<file path="src/rtl/mda_vram_arbiter.sv">
// mda_vram_arbiter: shares one single-port video RAM between the MDA display fetch and a host port
// Ports: clk/rst (async, active-high); blank gates host grants when HOST_IN_ACTIVE=0;
// disp_* display read port (req/addr in, ack/rdata out); host_* read/write port;
// mem_* single-port RAM interface (1-cycle read latency); stall_clr/stall_cnt host starvation counter;
// busy high while an access is in flight.
module mda_vram_arbiter #(
  parameter int AW = 12,
  parameter int DW = 8,
  parameter int HOST_IN_ACTIVE = 1
) (
  input  logic          clk,
  input  logic          rst,
  input  logic          blank,
  input  logic          disp_req,
  input  logic [AW-1:0] disp_addr,
  output logic          disp_ack,
  output logic [DW-1:0] disp_rdata,
  input  logic          host_req,
  input  logic          host_we,
  input  logic [AW-1:0] host_addr,
  input  logic [DW-1:0] host_wdata,
  output logic          host_ack,
  output logic [DW-1:0] host_rdata,
  output logic          mem_en,
  output logic          mem_we,
  output logic [AW-1:0] mem_addr,
  output logic [DW-1:0] mem_wdata,
  input  logic [DW-1:0] mem_rdata,
  input  logic          stall_clr,
  output logic [15:0]   stall_cnt,
  output logic          busy
);
  typedef enum logic [1:0] {IDLE, ISSUE, WAIT, ACK} state_t;
  state_t state, state_nx;
  logic own_host, we_q, grant_disp, grant_host, host_wait;
  always_comb begin
    grant_disp = (state == IDLE) && disp_req;
    grant_host = (state == IDLE) && !disp_req && host_req && ((HOST_IN_ACTIVE != 0) || blank);
    // host waits whenever it asks but is not the owner of the access being served
    host_wait = host_req && !(grant_host || ((state != IDLE) && own_host));
    state_nx = state;
    state_nx = (state == IDLE) ? ((grant_disp || grant_host) ? ISSUE : IDLE) :
               (state == ISSUE) ? WAIT : (state == WAIT) ? ACK : IDLE;
  end
  // mem_addr/mem_we/mem_wdata double as the latched request, so later input changes are ignored
  always_ff @(posedge clk or posedge rst) begin
    if (rst) begin
      state      <= IDLE;
      busy       <= 1'b0;
      own_host   <= 1'b0;
      we_q       <= 1'b0;
      mem_en     <= 1'b0;
      mem_we     <= 1'b0;
      mem_addr   <= '0;
      mem_wdata  <= '0;
      disp_ack   <= 1'b0;
      host_ack   <= 1'b0;
      disp_rdata <= '0;
      host_rdata <= '0;
      stall_cnt  <= '0;
    end else begin
      state    <= state_nx;
      busy     <= state_nx != IDLE;
      mem_en   <= grant_disp || grant_host;
      mem_we   <= grant_host && host_we;
      disp_ack <= (state == WAIT) && !own_host;
      host_ack <= (state == WAIT) && own_host;
      if (grant_disp || grant_host) begin
        own_host <= grant_host;
        we_q     <= grant_host && host_we;
        mem_addr <= grant_host ? host_addr : disp_addr;
      end
      if (grant_host && host_we) mem_wdata <= host_wdata;
      if ((state == WAIT) && !we_q && own_host) host_rdata <= mem_rdata;
      if ((state == WAIT) && !own_host) disp_rdata <= mem_rdata;
      stall_cnt <= stall_clr ? 16'h0 : (host_wait && (stall_cnt != 16'hFFFF)) ? stall_cnt + 16'h1 : stall_cnt;
    end
  end
endmodule

</file>
<file path="config.mk">
export PLATFORM = asap7
export DESIGN_NAME = mda_vram_arbiter
export DESIGN_NICKNAME = d
export VERILOG_FILES = /design/src/rtl/mda_vram_arbiter.sv
export SDC_FILE = /design/constraint.sdc
export NUM_CORES = 1
export LEC_CHECK = 0
export ABC_AREA = 1
export BUFFER_PORTS_ARGS = -buffer_cell BUFx2_ASAP7_75t_R
export CORE_UTILIZATION = 50
export CORNER = TC
export CTS_BUF_LIST = BUFx4_ASAP7_75t_R BUFx8_ASAP7_75t_R
export CTS_CLUSTER_SIZE = 40
export DETAILED_ROUTE_END_ITERATION = 8
export PLACE_DENSITY = 0.87
export SETUP_SLACK_MARGIN = 2.0
export SLEW_MARGIN = 20
export SYNTH_ARGS = -nofsm -noshare
export SYNTH_HDL_FRONTEND = slang
export SYNTH_SLANG_ARGS = --single-unit
</file>
<file path="constraint.sdc">
# times in ps, capacitances in fF
create_clock -name clk -period 295 [get_ports clk]
set_input_delay 44.25 -clock clk [delete_from_list [all_inputs] [get_ports clk]]
set_output_delay 44.25 -clock clk [all_outputs]
set_load 10 [all_outputs]
</file>
==> results of run 1 <==
## per-layer routing
metal	vias to the layer above	routed length (µm)
M6	0	0
M2	1883	315
M7	-	0
M1	1403	-
M5	0	77
M3	193	454
M4	71	77
## sequential cells by signal (all words and copies together), names as in the netlist, 2 cells and up
name,flops
disp_rdata,8
host_rdata,8
mem_addr,12
mem_wdata,8
stall_cnt,16
state,2
## cell usage in the layout (no fill, tap or decap)
cell type,synthesis,layout
NAND2x2,2,2
BUFx6f,1,4
NOR2x1,38,38
OA21x2,3,3
BUFx2,12,114
AO31x2,1,1
XOR2x2,2,2
TIEHIx1,1,61
AO21x1,34,34
INVx6,0,2
AOI21x1,21,21
NAND3x1,2,2
NOR2x2,3,3
BUFx4,0,9
INVx2,0,1
OR3x1,6,6
INVx1,72,71
OAI21x1,16,16
AND3x1,11,11
CKINVDCx5p33,0,1
BUFx3,1,7
DFFASRHQNx1,61,61
OR2x2,1,1
INVx4,0,3
AND2x2,10,10
INVx5,0,1
NAND2x1,45,45
AOI22x1,12,12
## per-stage QoR
stage | power (mW) | instance area, µm² | utilization | setup WS (ps)
final | 1.29 | 63.1 | 0.664 | 21.7
after global routing | 1.33 | 63.1 | 0.664 | 10.3
after CTS | 1.29 | 62.7 | 0.660 | 22.7
after detailed placement | 1.12 | 60.3 | 0.635 | 23.0
after global placement | 1.11 | 60.3 | 0.635 | 25.8
after floorplan | 0.973 | 50.7 | - | 9.91
## kinds of logic after synthesis
kind of cell | synth area share
DFF | 0.481
and+or+nand+nor | 0.224
xor gates and xnor gates | 0.00667
AOI/OAI and AO/OA | 0.199
other | 0.000910
buffers and inverters | 0.0885
## critical path: stages, from the launching register on
cell,delay (ps)
DFFASRHQNx1,69
NOR2x1,31
NAND2x1,31
NOR2x1,26
NAND2x2,20
AOI21x1,15
BUFx6f,35
NAND2x1,21
OAI21x1,13
## power by group
part / total (mW) / internal [mW] / switching, mW
sequential: 0.399 / 0.341 / 0.0577
combinational: 0.713 / 0.209 / 0.504
clock: 0.175 / 0.0690 / 0.106
total: 1.29 / 0.620 / 0.668
## layout make-up
cell class / count / area (µm²) / share of cell area
clock buffers: 9 / 0.919 / 0.0146
clock inverters: 7 / 0.919 / 0.0146
inverters: 72 / 3.16 / 0.0502
multi-input cells: 207 / 20.7 / 0.328
flip-flops and latches: 61 / 23.1 / 0.367
well taps: 72 / 2.10 / 0.0333
tie cells: 61 / 2.67 / 0.0423
repair buffers: 125 / 9.51 / 0.151
## worst max path at each step
stage              endpoint  cells past startpoint  slack (ps)
2_1_floorplan  stall_cnt[0]                      7          10
3_3_place_gp   stall_cnt[1]                      7          26
3_5_place_dp   stall_cnt[1]                      8          23
4_1_cts        stall_cnt[5]                      8          23
5_1_grt        stall_cnt[0]                      8          10
6_report       stall_cnt[1]                      8          22
==> summary.md, run 1 <==
| Metric | Value |
|---|---|
| Outcome | `finished clean` |
| Synthesis-to-finish area growth | `31.1%` |
| Reg-to-Reg End | `stall_cnt[1]` |
| Max cap viols | `0` |
| Starting density of the core | `0.506` |
| Hold Crit Endpoint | `mem_addr[3]` |
| Period utilization | `0.926` |
| Fmax | `3660 MHz` |
| Lkg Pwr | `43.0 nW` |
| Most common cell in the netlist | `INVx1` |
| Vias in the first global route | `3524` |
| Cts-stage hold buffer count | `7` |
| Final Max Slew Viols | `0` |
| RSZ-0062 raised after global routing | `false` |
| Post-synthesis cell area | `48.1 µm²` |
| Pwr Density | `20400 mW/mm²` |
| Via-per-instance ratio | `5.78` |
| TritonCTS clock tree | `done` |
| Die height | `11.8 µm` |
| Share of cells above drive strength 1 | `0.303` |
| Worst-case clock skew | `3.97 ps` |
| Slew margin rel. | `0.677` |
| Remaining DRCs | `0` |
| Ys flop type | `DFFASRHQNx1` |
| Final Hold Fails | `0` |
| Post-synth cell types | `22` |
| Setup_tns | `0 ps` |
| M4 usage | `0.0262` |
| Hpwl dp | `731 µm` |
| H-tree lvl count | `3` |
| # rows | `36` |
| Syn Area/Cell | `0.135 µm²` |
| Cell total after placement | `586` |
| Worst Setup SP | `stall_cnt[8]` |
| Vias after detailed routing | `3550` |
| Fillers | `502` |
| CP Max Fanout | `20` |
| Total Routing Usage GR | `0.0850` |
| Crit path required time | `351 ps` |
| Global routing's busiest layer | `M3` |
| Clk pin slew, worst setup/hold paths | `25 ps` |
| Core Box Area | `95.0 µm²` |
| Synth area leader | `DFFASRHQNx1` |
| # setup viols final | `0` |
| Post_cts resized | `0` |
| WL final | `925 µm` |
| ANT cells | `0` |
| Yosys top cell area share | `0.481` |
| I/O pins | `104` |
| Most frequent cells after synthesis | `INVx1, DFFASRHQNx1, NAND2x1` |
| Fin crit period | `273 ps` |
| Final nets | `584` |
| Slew @ Worst Pin | `103 ps` |
| Critical Path Sink Type | `register` |
| Tightest hold margin | `2.27 ps` |
| Initial detailed-routing violation count | `75` |
| Die W | `11.8 µm` |
| Largest net degree at the start of global routing | `27` |
| DRT Pass-1 Iters | `4` |
| Crit Path Class | `register to register` |
| CTS Buf Count | `9` |
| Reg2reg start | `stall_cnt[8]` |
| Startpoint types | `register` |
| Yosys reg bits | `61` |
| Largest cells by area after synthesis | `DFFASRHQNx1, NAND2x1, NOR2x1, INVx1, AO21x1` |
| Drt wl/cell | `1.51 µm` |
| M2 Use GR | `0.170` |
| Hold path depth | `3` |
| Synth warnings | `1` |
| Post-synthesis async set-or-reset flop share | `1.00` |
| Skew-Pair Late Insertion Delay | `62 ps` |
| Share of the yosys chip area belonging to registers | `0.481` |
| Root Buffer | `BUFx4` |
| Sink Count | `61` |
| GPL Wtd Cong | `0.549` |
| Die ar. | `139 µm²` |
| Post-synthesis cell count | `355` |
| Setup bufs post-CTS | `0` |
| FF-to-FF setup slack | `22 ps` |
| First-pass GRT wire length | `1.53 mm` |
| Arrival @ worst endpoint | `330 ps` |
| Clk buf depth | `2` |
| Total congestion overflow | `0` |
| M3 GRT Util | `0.171` |
| IO buf count | `102` |
| Final cell count without fillers | `614` |
| IR drop worst, VDD | `8.94 mV` |
| Hold WC Path Type | `primary input to register` |
| Final ANT Viol Nets | `0` |
| FF-to-FF path depth | `8` |
| Hold Path Origin | `host_addr[3]` |
Note: power is estimated with default switching activity, not from simulation.
==> run 2: changes to the inputs <==
Settings changed: BUFFER_PORTS_ARGS -buffer_cell BUFx2_ASAP7_75t_R to default, CORE_UTILIZATION 50 to 40, DONT_BUFFER_PORTS from default to 1, PLACE_DENSITY 0.87 to 0.69.
Clock period 295 ps to 250 ps, I/O delays scaled along.
==> run 2 against run 1 <==
First-iteration DRC count decreased by 20%. Maximum frequency increased by 11%. Register-to-register slack got worse by 18 ps. Critical path depth unchanged. Total power increased by 17%. Worst setup slack got worse by 18 ps. Critical path type unchanged. Via count increased by 5.3%. Flip-flop and latch count unchanged.
==> summary.md, run 2 (synthesis results as in run 1) <==
| Metric | Value |
|---|---|
| Startpoint types | `register` |
| Core Box Area | `118 µm²` |
| Slew margin rel. | `0.671` |
| Vias after detailed routing | `3738` |
| Lkg Pwr | `52.0 nW` |
| IR drop worst, VDD | `11.3 mV` |
| Share of cells above drive strength 1 | `0.338` |
| Max cap viols | `0` |
| Largest net degree at the start of global routing | `45` |
| IO buf count | `0` |
| Starting density of the core | `0.408` |
| Final Hold Fails | `0` |
| Routed wl M3 | `524 µm` |
| Initial detailed-routing violation count | `60` |
| DR WL M4 | `101 µm` |
| DRT Pass-1 Iters | `3` |
| ANT cells | `0` |
| Hold WC Path Type | `primary input to register` |
| # rows | `40` |
| CTS Buf Count | `9` |
| Die ar. | `168 µm²` |
| Total congestion overflow | `0` |
| Setup WS pre-CTS | `1.77 ps` |
| Clk pin slew, worst setup/hold paths | `23 ps` |
| Fmax | `4070 MHz` |
| H-tree lvl count | `3` |
| Hold path depth | `3` |
| CP max-delay cell | `DFFASRHQNx1` |
| Skew-Pair Late Insertion Delay | `63 ps` |
| Remaining DRCs | `0` |
| # setup viols final | `0` |
| Period utilization | `0.983` |
| Total Routing Usage GR | `0.0787` |
| Fin crit period | `246 ps` |
| Sink Count | `61` |
| First-pass GRT wire length | `1.70 mm` |
| Final Max Slew Viols | `0` |
| Die height | `13.0 µm` |
| Critical Path Sink Type | `register` |
| Root Buffer | `BUFx4` |
| Cells along the critical path | `NOR2x1 > NAND2x1 > NOR2x1 > NAND2x2 > AOI21x1 > BUFx6f > NAND2x1 > OAI21x1` |
| Via-per-instance ratio | `5.87` |
| GPL Wtd Cong | `0.535` |
| Worst-case clock skew | `4.54 ps` |
| Final ANT Viol Nets | `0` |
| TritonCTS clock tree | `done` |
| Largest register by flop count | `stall_cnt` |
| Slew @ Worst Pin | `105 ps` |
| Most frequent cells in the layout | `BUFx2, INVx1, DFFASRHQNx1, TIEHIx1, NAND2x1` |
| Drt wl/cell | `1.63 µm` |
| Clk buf depth | `2` |
| I/O pins | `104` |
| CP peak stage delay | `67 ps` |
| Outcome | `finished clean` |
| Commonest non-fill, non-tap cell in the layout | `BUFx2` |
| Crit path required time | `293 ps` |
| PnR worst setup slack | `4.18 ps` |
| Fillers | `619` |
| RSZ-0062 raised after global routing | `true` |
| Arrival @ worst endpoint | `289 ps` |
| Regs by FF count | `stall_cnt (16), mem_addr (12)` |
| Setup_tns | `0 ps` |
| M2 Wirelength | `355 µm` |
| Die W | `13.0 µm` |
| Crit Path Class | `register to register` |
| Pwr Density | `22800 mW/mm²` |
| FF-to-FF path depth | `8` |
| Hpwl dp | `730 µm` |
| Vias in the first global route | `3778` |
| CP Max Fanout | `14` |
| WL final | `1.04 mm` |
| Synthesis-to-finish area growth | `37.2%` |
| Final nets | `599` |
| Max reg flops | `16` |
[run 2: where the power goes]
group          leakage, nW  total, mW  switching (mW)  internal, mW
Clock                 1.92      0.208           0.114        0.0942
Combinational         40.1      0.823           0.593         0.230
Sequential            10.0      0.471          0.0682         0.403
Total                 52.0       1.50           0.775         0.727
[run 2: stage by stage]
stage                     area, µm²  hold WS (ps)  total power, mW  instances  utilization
final                          66.0          2.03             1.50        637        0.560
after detailed placement       56.7          34.7             1.22        529        0.481
after global placement         56.7          34.8             1.22        529        0.481
after floorplan                51.1          45.4             1.16        415            -
after CTS                      64.7          1.51             1.49        631        0.549
after global routing           66.0          1.11             1.55        637        0.560
[run 2: area by class of cell]
class / count / area (µm²) / area share
clock buffers: 11 / 1.20 / 0.0181
clock inverters: 5 / 0.423 / 0.00641
inverters: 72 / 3.25 / 0.0493
multi-input cells: 207 / 20.8 / 0.316
flip-flops and latches: 61 / 23.1 / 0.351
well taps: 80 / 2.33 / 0.0354
tie cells: 61 / 2.67 / 0.0405
repair buffers: 140 / 12.1 / 0.184
[run 2: per-layer routing]
metal	GRT usage	vias up	part of all wire
M1	-	1433	-
M2	0.157	1999	0.34
M3	0.165	239	0.50
M4	0.0290	67	0.097
M5	0.0351	0	0.055
M6	0	0	0
M7	0	-	0
[run 2: worst paths after layout]
path | start | end | slack (ps)
worst min register to register | we_q | we_q | 57
worst max register to register | stall_cnt[8] | stall_cnt[14] | 4
min in group asynchronous | rst | host_ack | 4
max in group asynchronous | rst | disp_rdata[0] | 216
worst min-delay path | stall_clr | stall_cnt[0] | 2
worst max-delay path | stall_cnt[8] | stall_cnt[14] | 4
[run 2: repair_timing]
item / CTS / global route
hold buffers: 86 / 1
endpoints found under the setup margin: 2 / 27
endpoints found under the hold margin: 66 / 1
cloned: 0 / 0
pin swaps: 0 / 2
setup buffers: 0 / 6
resized for setup: 3 / 21
[run 2: worst max-delay path: cells and delay by family, from the launching register on]
kind                   cells  cell delay, ps
AO/OA/AOI/OAI              2              35
AND/OR/NAND/NOR            5              88
buffers and inverters      1              34
flip-flops                 1              67
